<file path="config.mk">
export PLATFORM = ihp-sg13g2
export DESIGN_NAME = tx_arbiter_flat
export DESIGN_NICKNAME = d
export VERILOG_FILES = /design/src/rtl/tx_arbiter_if.sv /design/src/rtl/tx_arbiter.sv /design/src/flat_wrapper.sv
export SDC_FILE = /design/constraint.sdc
export NUM_CORES = 1
export LEC_CHECK = 0
export BUFFER_PORTS_ARGS = -buffer_cell sg13g2_buf_2
export CORE_MARGIN = 22
export CORE_UTILIZATION = 27
export DETAILED_ROUTE_END_ITERATION = 16
export MAX_ROUTING_LAYER = Metal4
export PLACE_DENSITY = 0.5
export REMOVE_ABC_BUFFERS = 1
export SLEW_MARGIN = 40
export SYNTH_ARGS = -nofsm -noshare
export SYNTH_HDL_FRONTEND = slang
export SYNTH_SLANG_ARGS = --single-unit
</file>
<file path="constraint.sdc">
create_clock -name clk -period 2 [get_ports clk]
set_clock_uncertainty 0.05 [all_clocks]
set_input_delay 0.4 -clock clk [delete_from_list [all_inputs] [get_ports clk]]
set_output_delay 0.4 -clock clk [all_outputs]
set_load 0.01 [all_outputs]
</file>
<file path="src/rtl/tx_arbiter_if.sv">
// tx_arbiter_if: requester-side and serdes-side bundles for tx_arbiter.
interface tx_arbiter_req_if #(
    parameter int NSHIFT      = 2,
    parameter int TX_CMD_BITS = 2
);
    logic                   cmd_valid;
    logic [TX_CMD_BITS-1:0] cmd;
    logic                   reply_wanted;
    logic [NSHIFT-1:0]      data;
    logic                   started;
    logic                   data_next;
    logic                   tx_done;
    logic                   rx_data_valid;
    logic                   rx_done;
    modport master (
        output cmd_valid, cmd, reply_wanted, data,
        input  started, data_next, tx_done, rx_data_valid, rx_done
    );
    modport slave (
        input  cmd_valid, cmd, reply_wanted, data,
        output started, data_next, tx_done, rx_data_valid, rx_done
    );
endinterface

interface tx_arbiter_tx_if #(
    parameter int NSHIFT      = 2,
    parameter int TX_CMD_BITS = 2
);
    logic                   tx_command_valid;
    logic [TX_CMD_BITS-1:0] tx_command;
    logic                   tx_reply_wanted;
    logic [NSHIFT-1:0]      tx_data;
    logic                   tx_command_started;
    logic                   tx_data_next;
    logic                   tx_done;
    logic                   rx_data_valid;
    logic                   rx_done;
    modport master (
        output tx_command_valid, tx_command, tx_reply_wanted, tx_data,
        input  tx_command_started, tx_data_next, tx_done, rx_data_valid, rx_done
    );
    modport slave (
        input  tx_command_valid, tx_command, tx_reply_wanted, tx_data,
        output tx_command_started, tx_data_next, tx_done, rx_data_valid, rx_done
    );
endinterface

</file>
<file path="src/rtl/tx_arbiter.sv">
// tx_arbiter: shares the serial TX command channel between prefetch (pf) and scheduler (sc), routing RX replies in order.
module tx_arbiter #(
    parameter int NSHIFT          = 2,
    parameter int TX_CMD_BITS     = 2,
    parameter int MAX_OUTSTANDING = 2
) (
    input  logic            clk,
    input  logic            reset,
    input  logic            sc_reserve,
    tx_arbiter_req_if.slave pf,
    tx_arbiter_req_if.slave sc,
    tx_arbiter_tx_if.master tx,
    output logic            reply_underflow
);
    localparam int PW = MAX_OUTSTANDING > 1 ? $clog2(MAX_OUTSTANDING) : 1;
    localparam int CW = $clog2(MAX_OUTSTANDING + 1);
    localparam logic [PW-1:0] LAST_PTR = PW'(MAX_OUTSTANDING - 1);
    localparam logic [CW-1:0] FULL_CNT = CW'(MAX_OUTSTANDING);

    typedef enum logic {IDLE, BUSY} state_t;

    state_t        r_state, w_next;
    logic          r_owner, r_last, r_underflow;
    logic          r_fifo [MAX_OUTSTANDING];
    logic [PW-1:0] r_wr, r_rd;
    logic [CW-1:0] r_count;
    logic          w_cand, w_cand_valid, w_sel, w_valid, w_start, w_push, w_pop;
    logic          w_empty, w_head, w_busy, w_rw;

    // owner encoding: 0 = pf, 1 = sc
    always_comb begin
        w_busy       = r_state == BUSY;
        w_cand       = sc_reserve | (sc.cmd_valid & (~pf.cmd_valid | ~r_last));
        w_cand_valid = w_cand ? sc.cmd_valid : pf.cmd_valid;
        w_valid      = ~w_busy & w_cand_valid & (r_count != FULL_CNT);
        w_sel        = w_busy ? r_owner : w_cand;
        w_rw         = w_sel ? sc.reply_wanted : pf.reply_wanted;
        w_start      = w_valid & tx.tx_command_started;
        w_push       = w_start & w_rw;
        w_empty      = r_count == '0;
        w_head       = r_fifo[r_rd];
        w_pop        = tx.rx_done & ~w_empty;
        w_next       = w_start ? BUSY : (w_busy & tx.tx_done) ? IDLE : r_state;
    end

    assign tx.tx_command_valid = w_valid;
    assign tx.tx_command       = w_sel ? sc.cmd : pf.cmd;
    assign tx.tx_reply_wanted  = w_rw;
    assign tx.tx_data          = w_busy ? (r_owner ? sc.data : pf.data) : '0;
    assign pf.started          = w_start & ~w_cand;
    assign sc.started          = w_start & w_cand;
    assign pf.data_next        = w_busy & ~r_owner & tx.tx_data_next;
    assign sc.data_next        = w_busy & r_owner & tx.tx_data_next;
    assign pf.tx_done          = w_busy & ~r_owner & tx.tx_done;
    assign sc.tx_done          = w_busy & r_owner & tx.tx_done;
    assign pf.rx_data_valid    = tx.rx_data_valid & ~w_empty & ~w_head;
    assign sc.rx_data_valid    = tx.rx_data_valid & ~w_empty & w_head;
    assign pf.rx_done          = tx.rx_done & ~w_empty & ~w_head;
    assign sc.rx_done          = tx.rx_done & ~w_empty & w_head;
    assign reply_underflow     = r_underflow;

    always_ff @(posedge clk) begin
        if (reset) r_state <= IDLE;
        else       r_state <= w_next;
    end

    always_ff @(posedge clk) begin
        if (reset) begin
            r_owner     <= 1'b0;
            r_last      <= 1'b0;
            r_wr        <= '0;
            r_rd        <= '0;
            r_count     <= '0;
            r_underflow <= 1'b0;
        end else begin
            if (w_start) begin
                r_owner <= w_cand;
                r_last  <= w_cand;
            end
            if (w_push) r_wr <= r_wr == LAST_PTR ? '0 : r_wr + 1'b1;
            if (w_pop)  r_rd <= r_rd == LAST_PTR ? '0 : r_rd + 1'b1;
            r_count <= r_count + CW'(w_push) - CW'(w_pop);
            if ((tx.rx_done | tx.rx_data_valid) & w_empty) r_underflow <= 1'b1;
        end
    end

    always_ff @(posedge clk) begin
        if (w_push) r_fifo[r_wr] <= w_cand;
    end
endmodule
</file>
<file path="src/flat_wrapper.sv">
// flat-port wrapper written by rule: the top's interface ports become plain ports
module tx_arbiter_flat 
#(
    parameter int NSHIFT          = 2,
    parameter int TX_CMD_BITS     = 2,
    parameter int MAX_OUTSTANDING = 2
)
  (clk, reset, sc_reserve, reply_underflow, pf_cmd_valid, pf_cmd, pf_reply_wanted, pf_data, pf_started, pf_data_next, pf_tx_done, pf_rx_data_valid, pf_rx_done, sc_cmd_valid, sc_cmd, sc_reply_wanted, sc_data, sc_started, sc_data_next, sc_tx_done, sc_rx_data_valid, sc_rx_done, tx_tx_command_valid, tx_tx_command, tx_tx_reply_wanted, tx_tx_data, tx_tx_command_started, tx_tx_data_next, tx_tx_done, tx_rx_data_valid, tx_rx_done);
  tx_arbiter_req_if #(.NSHIFT(NSHIFT), .TX_CMD_BITS(TX_CMD_BITS)) pf_i ();
  tx_arbiter_req_if #(.NSHIFT(NSHIFT), .TX_CMD_BITS(TX_CMD_BITS)) sc_i ();
  tx_arbiter_tx_if #(.NSHIFT(NSHIFT), .TX_CMD_BITS(TX_CMD_BITS)) tx_i ();
  input  logic clk;
  input  logic reset;
  input  logic sc_reserve;
  output logic reply_underflow;
  input wire logic [$bits(pf_i.cmd_valid)-1:0] pf_cmd_valid;
  input wire logic [$bits(pf_i.cmd)-1:0] pf_cmd;
  input wire logic [$bits(pf_i.reply_wanted)-1:0] pf_reply_wanted;
  input wire logic [$bits(pf_i.data)-1:0] pf_data;
  output wire logic [$bits(pf_i.started)-1:0] pf_started;
  output wire logic [$bits(pf_i.data_next)-1:0] pf_data_next;
  output wire logic [$bits(pf_i.tx_done)-1:0] pf_tx_done;
  output wire logic [$bits(pf_i.rx_data_valid)-1:0] pf_rx_data_valid;
  output wire logic [$bits(pf_i.rx_done)-1:0] pf_rx_done;
  input wire logic [$bits(sc_i.cmd_valid)-1:0] sc_cmd_valid;
  input wire logic [$bits(sc_i.cmd)-1:0] sc_cmd;
  input wire logic [$bits(sc_i.reply_wanted)-1:0] sc_reply_wanted;
  input wire logic [$bits(sc_i.data)-1:0] sc_data;
  output wire logic [$bits(sc_i.started)-1:0] sc_started;
  output wire logic [$bits(sc_i.data_next)-1:0] sc_data_next;
  output wire logic [$bits(sc_i.tx_done)-1:0] sc_tx_done;
  output wire logic [$bits(sc_i.rx_data_valid)-1:0] sc_rx_data_valid;
  output wire logic [$bits(sc_i.rx_done)-1:0] sc_rx_done;
  output wire logic [$bits(tx_i.tx_command_valid)-1:0] tx_tx_command_valid;
  output wire logic [$bits(tx_i.tx_command)-1:0] tx_tx_command;
  output wire logic [$bits(tx_i.tx_reply_wanted)-1:0] tx_tx_reply_wanted;
  output wire logic [$bits(tx_i.tx_data)-1:0] tx_tx_data;
  input wire logic [$bits(tx_i.tx_command_started)-1:0] tx_tx_command_started;
  input wire logic [$bits(tx_i.tx_data_next)-1:0] tx_tx_data_next;
  input wire logic [$bits(tx_i.tx_done)-1:0] tx_tx_done;
  input wire logic [$bits(tx_i.rx_data_valid)-1:0] tx_rx_data_valid;
  input wire logic [$bits(tx_i.rx_done)-1:0] tx_rx_done;
  assign pf_i.cmd_valid = pf_cmd_valid;
  assign pf_i.cmd = pf_cmd;
  assign pf_i.reply_wanted = pf_reply_wanted;
  assign pf_i.data = pf_data;
  assign pf_started = pf_i.started;
  assign pf_data_next = pf_i.data_next;
  assign pf_tx_done = pf_i.tx_done;
  assign pf_rx_data_valid = pf_i.rx_data_valid;
  assign pf_rx_done = pf_i.rx_done;
  assign sc_i.cmd_valid = sc_cmd_valid;
  assign sc_i.cmd = sc_cmd;
  assign sc_i.reply_wanted = sc_reply_wanted;
  assign sc_i.data = sc_data;
  assign sc_started = sc_i.started;
  assign sc_data_next = sc_i.data_next;
  assign sc_tx_done = sc_i.tx_done;
  assign sc_rx_data_valid = sc_i.rx_data_valid;
  assign sc_rx_done = sc_i.rx_done;
  assign tx_tx_command_valid = tx_i.tx_command_valid;
  assign tx_tx_command = tx_i.tx_command;
  assign tx_tx_reply_wanted = tx_i.tx_reply_wanted;
  assign tx_tx_data = tx_i.tx_data;
  assign tx_i.tx_command_started = tx_tx_command_started;
  assign tx_i.tx_data_next = tx_tx_data_next;
  assign tx_i.tx_done = tx_tx_done;
  assign tx_i.rx_data_valid = tx_rx_data_valid;
  assign tx_i.rx_done = tx_rx_done;
  tx_arbiter #(.NSHIFT(NSHIFT), .TX_CMD_BITS(TX_CMD_BITS), .MAX_OUTSTANDING(MAX_OUTSTANDING)) u_core (.clk(clk), .reset(reset), .sc_reserve(sc_reserve), .pf(pf_i), .sc(sc_i), .tx(tx_i), .reply_underflow(reply_underflow));
endmodule
</file>
==> results of run 1 <==
final cells by class:
type / count / area (um2) / share of cell area, %
inverter: 7 / 43.5 / 2.70
timing repair buffer: 38 / 341 / 21.1
clock buffer: 3 / 27.2 / 1.69
multi-input combinational: 57 / 640 / 39.7
tie: 10 / 72.6 / 4.49
sequential: 10 / 490 / 30.3
where the power goes:
part / internal [uW] / switching [uW] / total, uW
clock network: 29.8 / 39.5 / 69.5
logic: 59.5 / 45.5 / 105
registers: 300 / 11.4 / 311
total: 389 / 96.4 / 486
how the worst max path moves through the flow:
stage | endpoint | slack (ns)
after floorplan | sc_started | 0.50
after global placement | tx_tx_reply_wanted | 0.34
after detailed placement | tx_tx_reply_wanted | 0.33
after CTS | tx_tx_reply_wanted | 0.33
after global routing | tx_tx_reply_wanted | 0.22
final | tx_tx_reply_wanted | 0.33
registers in the layout (all words and copies together), names as in the netlist, named ones only:
register and cells:
u_core.r_state 1, u_core.r_owner 1, u_core.reply_underflow 1, u_core.r_count 2, u_core.r_rd 1, u_core.r_wr 1
u_core.r_fifo 2
cell families after synthesis:
kind of cell    share of synthesized area (%)
compound gates                           11.2
xor+xnor                                 2.31
buf+inv                                  9.65
flops                                    38.9
mux                                      12.2
other cells                             0.576
simple gates                             25.1
layout by cell type, fill, tap and decap left out:
cell type	Yosys	routed
nor2_1	8	8
tiehi	1	10
buf_1	1	2
o21ai_1	6	6
and3_1	2	2
a221oi_1	2	2
inv_1	6	6
nand2b_1	3	3
or4_2	1	1
nand2_2	2	2
dfrbpq_1	10	10
and2_1	5	5
nor2b_2	1	1
inv_4	1	1
nand3b_1	1	1
nand3_1	2	2
nor4_1	2	2
buf_2	0	39
nor3_1	1	1
a21o_1	1	1
mux2_1	3	3
mux2_2	5	5
xor2_1	2	2
and2_2	1	1
nor2b_1	4	4
a21oi_1	5	5
stage by stage:
| stage | utilization (%) | std cells |
|---|---|---|
| after floorplan | - | 84 |
| after global placement | 36.2 | 122 |
| after detailed placement | 36.2 | 122 |
| after CTS | 36.9 | 125 |
| after global routing | 36.9 | 125 |
| final | 36.9 | 125 |
metal layers:
metal   vias to the layer above  track usage (%)  wire length (um)
Metal1                      355                -                 -
Metal2                      259             8.93              1730
Metal3                        0             4.99              1170
Metal4                        0                0                 0
Metal5                        -                -                 0
worst max-delay path, cell delays in order:
cell and delay (ns):
buf_2 0.07, nor2b_2 0.08, a221oi_1 0.26, mux2_2 0.29, inv_4 0.04, buf_2 0.08
==> impl_metrics.py, run 1 <==
metrics = {
    "status": {
        "outcome": "finished clean",
    },
    "clock_tree": {
        "clock_latency_ns": 0.16,
        "cts.hold.buffers_added": 0,
        "clock_tree.buffer_depth": 2,
        "clock-root-buffer": "buf_2",
        "path_clk_slew_ns": 0.06,
        "post_cts.repair.setup_buffers": 0,
        "cts-resized-gates": 0,
        "cts.htree.levels": 1,
        "clock_tree_from_tritoncts": "done",
        "cts-buffers-inserted": 3,
        "cts.sink_count": 10,
    },
    "sta": {
        "final-hold-violation-count": 0,
        "finalMaxSlewViolations": 0,
        "layout_min_cycle_time_ns": 1.67,
        "fin_hold_ws_ns": 0.249,
        "share_of_the_clock_period_used_by_the_worst_path_pct": 83.6,
        "timing.setup.tns_ns": 0,
        "clock.fmax_ghz": 0.598,
        "rsz0062_at_grt": "false",
        "setup_viol_count_final": 0,
        "drv_fanout": 0,
        "max_slew_margin_pct": 88.7,
        "worstMarginPinSlew_ns": 0.284,
        "worst_slack_ns": 0.329,
    },
    "global_route": {
        "grt_first_pass_wirelength_um": 4460,
        "overall_fraction_of_global_route_tracks_in_use_pct": 4.67,
        "grt.overflow.total": 0,
        "grt_pass1_vias": 687,
        "grt_antenna_before_repair": 0,
        "grt_max_degree": 9,
    },
    "yosys": {
        "synth_cells": 79,
        "ys_types": 26,
        "synth_flop_type": "dfrbpq_1",
        "synth_warnings": 1,
        "yosysTopAreaCellShare_pct": 38.9,
        "number_of_flip_flops_and_latches_in_the_synthesized_netlist": 10,
        "syn_avg_cell_area_um2": 15.9,
        "yosys-top-cells-count": "10 x dfrbpq_1, 8 x nor2_1, 6 x inv_1, 6 x o21ai_1",
        "mappedNetlistArea_um2": 1260,
        "ys_seq_area_share_pct": 38.9,
        "synth.top_cells.by_area": "dfrbpq_1 39%, mux2_2 7.9%, buf_8 5.6%",
        "synth_top_area_cell": "dfrbpq_1",
        "library_cell_with_the_highest_instance_count_after_synthesis": "dfrbpq_1",
    },
    "layout": {
        "post_route_cells_drive_above_1_share_pct": 40.0,
        "final_nets": 147,
        "post-route-cell-area_um2": 1610,
        "flow.area_growth_from_synthesis_pct": 28.2,
        "fill_cells": 307,
        "antenna_cell_count": 0,
    },
    "route": {
        "routedWlPerCell_um": 23.2,
        "route.antenna.remaining_nets": 0,
        "detail_route.first_pass.iterations": 2,
        "dr_total_vias": 614,
        "drc": 0,
        "post_drt_via_cell_ratio": 4.91,
        "initialDrtViolationCount": 27,
        "routed_wirelength_um": 2910,
    },
    "worst_setup_path": {
        "worstSetupPathType": "primary input to primary output",
        "crit_start": "sc_cmd_valid",
        "worstReg2RegStart": "u_core.r_owner",
        "r2r_end": "u_core.r_count[0]",
        "ff2ff_path_depth": 5,
        "worst-endpoint-required_ns": 1.55,
        "critical_path_at_ns": 1.22,
        "max_fo_critical_path": 5,
        "critPathLaunchType": "primary input",
        "worst-r2r-setup-slack_ns": 0.59,
        "endpoint_kind": "primary output",
    },
    "die": {
        "placeableCoreArea_um2": 4380,
        "n_tap_cell": 0,
        "floorplan.die_area_um2": 12600,
        "fp.dieH_um": 112,
        "floorplan.initialDensity_pct": 28.7,
        "pin_count": 37,
        "row_count": 17,
        "dieWidth_um": 112,
    },
    "placed_design": {
        "dpl-instance-area_um2": 1590,
        "worst_slack_after_detailed_placement_ns": 0.331,
        "hpwl_um": 2530,
        "placement.io_buffers": 36,
        "gp_routability_congestion": 0.635,
    },
    "power_and_ir_drop": {
        "ir_drop_v": 0.00103,
        "static-leakage-power_uw": 0.177,
        "power_per_cell_area_nw_per_um2": 301,
        "design_power_total_uw": 486,
    },
    "min_path": {
        "worst_hold_path.num_cells": 2,
        "min_delay_worst_endpoint": "u_core.reply_underflow",
        "hp-class": "flop to flop",
        "hold_path_startpoint": "u_core.reply_underflow",
    },
    "flow_run": {
        "max_cap_viol_count": 0,
    },
}
Power figures use the tool's default switching activity.
==> run 2: changes to the inputs <==
==> constraint.sdc (replaced) <==
create_clock -name clk -period 1.7 [get_ports clk]
set_clock_uncertainty 0.05 [all_clocks]
set_input_delay 0.34 -clock clk [delete_from_list [all_inputs] [get_ports clk]]
set_output_delay 0.34 -clock clk [all_outputs]
set_load 0.01 [all_outputs]
==> run 2 against run 1 <==
Cell area grew 0.45%; die area is the same; total power grew 18%; sequential share of layout area is 0.14 points lower; combinational power grew 19%; critical path type is now flop to primary output; largest power group unchanged; clock power grew 20%; worst hold slack better by 0.0047 ns; count of clock-buffer cells in the layout did not move; critical path depth fell by 1; wire length increased by 4.4%.
==> impl_metrics.py, run 2 (same netlist as run 1, synthesis figures left out) <==
metrics = {
    "sta": {
        "worstMarginPinSlew_ns": 0.221,
        "drv_fanout": 0,
        "rsz0062_at_grt": "false",
        "fin_hold_ws_ns": 0.254,
        "layout_min_cycle_time_ns": 1.53,
        "worst_slack_ns": 0.174,
        "timing.setup.tns_ns": 0,
        "share_of_the_clock_period_used_by_the_worst_path_pct": 89.8,
        "clock.fmax_ghz": 0.655,
        "setup_viol_count_final": 0,
        "max_slew_margin_pct": 91.2,
        "finalMaxSlewViolations": 0,
        "final-hold-violation-count": 0,
    },
    "power_and_ir_drop": {
        "p_seq_share_pct": 63.7,
        "static-leakage-power_uw": 0.178,
        "internal-power_uw": 458,
        "ir_drop_v": 0.00191,
        "share_comb_of_total_power_pct": 21.8,
        "switching_share_pct": 20.2,
        "p_clk_share_pct": 14.5,
        "power_per_cell_area_nw_per_um2": 354,
        "power.net_switching_uw": 116,
    },
    "clock_tree": {
        "cts.htree.levels": 1,
        "cts.sink_count": 10,
        "clock_tree_from_tritoncts": "done",
        "cts.hold.buffers_added": 0,
        "cts-resized-gates": 0,
        "post_cts.repair.setup_buffers": 0,
        "clock_latency_ns": 0.16,
        "clock_tree.buffer_depth": 2,
        "clock-root-buffer": "buf_2",
        "path_clk_slew_ns": 0.06,
        "cts-buffers-inserted": 3,
    },
    "route": {
        "post_drt_via_cell_ratio": 4.91,
        "dr_total_vias": 619,
        "detail_route.first_pass.iterations": 4,
        "initialDrtViolationCount": 26,
        "routed_wirelength_um": 3030,
        "routedWlPerCell_um": 24.1,
        "route.antenna.remaining_nets": 0,
        "drc": 0,
    },
    "worst_setup_path": {
        "crit_path_cell_trace": "nand2_2 -> a221oi_1 -> buf_1 -> mux2_2 -> buf_2",
        "worstReg2RegStart": "u_core.r_owner",
        "crit_path_top_delay_cell": "dfrbpq_1",
        "worst-endpoint-required_ns": 1.31,
        "largest_delay_contributor_family_on_the_critical_path": "flip-flops",
        "buffers_inverters_on_critical_path": 2,
        "ff2ff_path_depth": 6,
        "r2r_end": "u_core.r_fifo[0]",
        "max_fo_critical_path": 8,
        "endpoint_kind": "primary output",
        "critical_path_at_ns": 1.14,
        "worstSetupPathType": "flop to primary output",
        "critPathLaunchType": "flop",
        "worst-r2r-setup-slack_ns": 0.37,
        "critical-path-max-stage-delay_ns": 0.29,
    },
    "status": {
        "outcome": "finished clean",
    },
    "layout": {
        "post_route_cells_drive_above_1_share_pct": 39.7,
        "antenna_cell_count": 0,
        "fill_cells": 306,
        "final-seq-area_um2": 490,
        "final_core_utilization_pct": 37.0,
        "largest_registers": "u_core.r_count x2, u_core.r_fifo x2",
        "flow.area_growth_from_synthesis_pct": 28.8,
        "final_nets": 148,
        "mostFrequentLayoutCells": "39 x buf_2, 10 x dfrbpq_1, 10 x tiehi",
        "layout_commonest_cell": "buf_2",
        "multi_input_area_um2": 640,
    },
    "die": {
        "dieWidth_um": 112,
        "n_tap_cell": 0,
        "floorplan.die_area_um2": 12600,
        "pin_count": 37,
        "row_count": 17,
        "floorplan.initialDensity_pct": 28.7,
        "placeableCoreArea_um2": 4380,
        "fp.dieH_um": 112,
    },
    "global_route": {
        "grt.overflow.total": 0,
        "grt_max_degree": 9,
        "grt_antenna_before_repair": 0,
        "overall_fraction_of_global_route_tracks_in_use_pct": 4.86,
        "grt_pass1_vias": 676,
        "grt_first_pass_wirelength_um": 4690,
    },
    "placed_design": {
        "gp_routability_congestion": 0.634,
        "placement.io_buffers": 36,
        "worst_slack_after_detailed_placement_ns": 0.222,
        "hpwl_um": 2690,
    },
    "min_path": {
        "hold_path_startpoint": "u_core.reply_underflow",
        "hp-class": "flop to flop",
        "worst_hold_path.num_cells": 2,
        "min_delay_worst_endpoint": "u_core.reply_underflow",
    },
    "flow_run": {
        "max_cap_viol_count": 0,
    },
}
run 2: power groups by stage:
| stage | clock (uW) | sequential [uW] | combinational (uW) |
|---|---|---|---|
| after floorplan | 0 | 369 | 76.3 |
| after global placement | 0 | 372 | 124 |
| after detailed placement | 0 | 373 | 127 |
| after CTS | 87.2 | 367 | 128 |
| after global routing | 95.5 | 369 | 140 |
| final | 83.5 | 366 | 125 |
run 2: per-layer routing:
layer,vias up,global-route usage (%),wire length (um)
Metal5,-,-,0
Metal1,361,-,-
Metal4,0,0,23
Metal3,6,5.13,1180
Metal2,252,9.35,1830
run 2: final cells by class:
| class | instances | share of cell area (%) |
|---|---|---|
| inverters | 7 | 2.68 |
| repair buffers | 39 | 21.5 |
| multi-input cells | 57 | 39.5 |
| clock buffers | 3 | 1.68 |
| flip-flops and latches | 10 | 30.2 |
| tie cells | 10 | 4.47 |
run 2: worst min-delay path, cell delays in order, from the launching register on:
cell and delay [ns]:
dfrbpq_1 0.19, inv_1 0.03, a21oi_1 0.05
run 2: per-stage QoR:
step,instance area [um2],power (uW),std cells
floorplan,1250,445,84
global route,1620,604,126
CTS,1620,582,126
finish,1620,575,126
global placement,1590,496,123
detailed placement,1590,499,123
run 2: how the worst max path moves through the flow:
stage | from | cells after the start | to
after detailed placement | sc_reserve | 6 | sc_started
after floorplan | sc_cmd_valid | 6 | u_core.r_fifo[0]
after global placement | sc_reserve | 6 | pf_started
after CTS | u_core.r_owner | 5 | tx_tx_command[1]
final | u_core.r_owner | 5 | tx_tx_command[0]
after global routing | u_core.r_owner | 5 | tx_tx_reply_wanted
==> run 3: changes to the inputs <==
==> constraint.sdc (replaced) <==
create_clock -name clk -period 1.7 [get_ports clk]
set_clock_uncertainty 0.05 [all_clocks]
set_input_delay 0.34 -clock clk [delete_from_list [all_inputs] [get_ports clk]]
set_output_delay 0.34 -clock clk [all_outputs]
set_load 0.05 [all_outputs]
==> run 3 against run 2 <==
Register-to-register slack better by 0.10 ns; global-route usage about the same; cell count up 1.6%; wire length down 3.5%; cell area up 0.90%; flip-flop and latch count unchanged; worst hold slack better by 0.00077 ns; count of clock-buffer cells in the layout unchanged; core utilization up 0.33 points; largest power group unchanged; die area unchanged; sequential power about the same; sequential share of layout area down 0.27 points.
==> impl_metrics.py, run 3 (same netlist as run 1, synthesis figures left out) <==
metrics = {
    "sta": {
        "fin_hold_ws_ns": 0.254,
        "layout_min_cycle_time_ns": 1.54,
        "setup_viol_count_final": 0,
        "worst_slack_ns": 0.164,
        "rsz0062_at_grt": "false",
        "drv_fanout": 0,
        "worstMarginPinSlew_ns": 0.220,
        "share_of_the_clock_period_used_by_the_worst_path_pct": 90.3,
        "final-hold-violation-count": 0,
        "finalMaxSlewViolations": 0,
        "clock.fmax_ghz": 0.651,
        "max_slew_margin_pct": 91.2,
    },
    "global_route": {
        "gr-usage-metal3_pct": 5.25,
        "grt_pass1_vias": 696,
        "groute.layer.metal2.usage_pct": 9.16,
        "overall_fraction_of_global_route_tracks_in_use_pct": 4.85,
        "grt_max_degree": 9,
        "groute.layer.metal4.usage_pct": 0,
        "grt_first_pass_wirelength_um": 4570,
        "grt_antenna_before_repair": 0,
        "globalRoute.busiestLayer": "Metal2",
        "grt.overflow.total": 0,
    },
    "route": {
        "initialDrtViolationCount": 20,
        "routed_wirelength_um": 2930,
        "dr_total_vias": 638,
        "route.antenna.remaining_nets": 0,
        "post_drt_via_cell_ratio": 4.98,
        "routedWlPerCell_um": 22.9,
        "detail_route.first_pass.iterations": 4,
        "drc": 0,
    },
    "power_and_ir_drop": {
        "switching_share_pct": 24.5,
        "power.net_switching_uw": 149,
        "p_clk_share_pct": 13.6,
        "internal-power_uw": 460,
        "ir_drop_v": 0.00227,
        "share_comb_of_total_power_pct": 26.6,
        "static-leakage-power_uw": 0.176,
        "power_per_cell_area_nw_per_um2": 372,
        "p_seq_share_pct": 59.8,
    },
    "clock_tree": {
        "cts.htree.levels": 1,
        "cts-buffers-inserted": 3,
        "cts-resized-gates": 0,
        "post_cts.repair.setup_buffers": 0,
        "clock_latency_ns": 0.16,
        "clock_tree_from_tritoncts": "done",
        "clock_tree.buffer_depth": 2,
        "cts.hold.buffers_added": 0,
        "clock-root-buffer": "buf_2",
        "cts.sink_count": 10,
        "path_clk_slew_ns": 0.06,
    },
    "die": {
        "floorplan.initialDensity_pct": 28.7,
        "dieWidth_um": 112,
        "pin_count": 37,
        "floorplan.die_area_um2": 12600,
        "fp.dieH_um": 112,
        "n_tap_cell": 0,
        "placeableCoreArea_um2": 4380,
        "row_count": 17,
    },
    "flow_run": {
        "max_cap_viol_count": 0,
    },
    "placed_design": {
        "placement.io_buffers": 36,
        "hpwl_um": 2620,
        "gp_routability_congestion": 0.627,
        "worst_slack_after_detailed_placement_ns": 0.169,
        "dpl-instance-area_um2": 1610,
    },
    "layout": {
        "final_nets": 150,
        "layout_commonest_cell": "buf_2",
        "mostFrequentLayoutCells": "39 x buf_2, 10 x dfrbpq_1, 10 x tiehi",
        "multi_input_area_um2": 640,
        "final-seq-area_um2": 490,
        "largest_registers": "u_core.r_count x2, u_core.r_fifo x2",
        "flow.area_growth_from_synthesis_pct": 30.0,
        "antenna_cell_count": 0,
        "post_route_cells_drive_above_1_share_pct": 39.1,
        "final_core_utilization_pct": 37.4,
        "post-route-cell-area_um2": 1640,
        "fill_cells": 307,
    },
    "worst_setup_path": {
        "worst-r2r-setup-slack_ns": 0.47,
        "ff2ff_path_depth": 6,
        "worstReg2RegStart": "u_core.r_count[0]",
        "critical_path_at_ns": 1.15,
        "worst-endpoint-required_ns": 1.31,
        "critPathLaunchType": "flop",
        "endpoint_kind": "primary output",
        "worstSetupPathType": "flop to primary output",
        "max_fo_critical_path": 6,
        "r2r_end": "u_core.r_count[0]",
    },
    "status": {
        "outcome": "finished clean",
    },
    "min_path": {
        "min_delay_worst_endpoint": "u_core.reply_underflow",
        "worst_hold_path.num_cells": 2,
        "hp-class": "flop to flop",
        "hold_path_startpoint": "u_core.reply_underflow",
    },
}
[run 3: cell count changes in the layout (fill, tap and decap cells not counted), sizes merged]
| cell | delta |
|---|---|
| buf | +2 |
[run 3: layout make-up]
cell class                      instances  share of cell area (%)
Inverter                                7                    2.66
Multi-Input combinational cell         57                    39.1
Timing Repair Buffer                   41                    22.2
Clock buffer                            3                    1.66
Sequential cell                        10                    29.9
Tie cell                               10                    4.43
[run 3: metal layers]
| metal | vias to the layer above | share of wire, % | wire (um) |
|---|---|---|---|
| Metal3 | 4 | 41 | 1190 |
| Metal4 | 0 | 3.0 | 88 |
| Metal5 | - | 0 | 0 |
| Metal2 | 271 | 56 | 1650 |
| Metal1 | 363 | - | - |
[run 3: power by group through the flow]
stage / logic (uW) / clock network [uW] / registers [uW]
floorplan: 108 / 0 / 372
global placement: 162 / 0 / 370
detailed placement: 164 / 0 / 370
CTS: 165 / 87.9 / 365
global route: 177 / 98.5 / 366
finish: 162 / 82.8 / 364
[run 3: critical path, cell delays in order, from the launching register on]
cell      delay (ns)
dfrbpq_1        0.25
inv_1           0.08
a221oi_1        0.23
and2_2          0.19
and2_1          0.10
buf_2           0.14
[run 3: worst max-delay path by stage]
stage	end	depth (start not counted)	slack (ns)	start
3_5_place_dp	sc_started	6	0.17	sc_reserve
3_3_place_gp	tx_tx_reply_wanted	6	0.17	sc_cmd_valid
6_report	sc_started	5	0.16	u_core.r_count[0]
5_1_grt	sc_started	5	0.05	u_core.r_count[0]
2_1_floorplan	pf_started	4	-0.32	sc_reserve
4_1_cts	sc_started	5	0.15	u_core.r_count[0]
[run 3: through the flow]
step / std cells / total power, uW / setup TNS [ns]
after floorplan: 84 / 480 / -0.829
after global placement: 125 / 532 / 0
after detailed placement: 125 / 534 / 0
after CTS: 128 / 617 / 0
after global routing: 128 / 641 / 0
final: 128 / 610 / 0
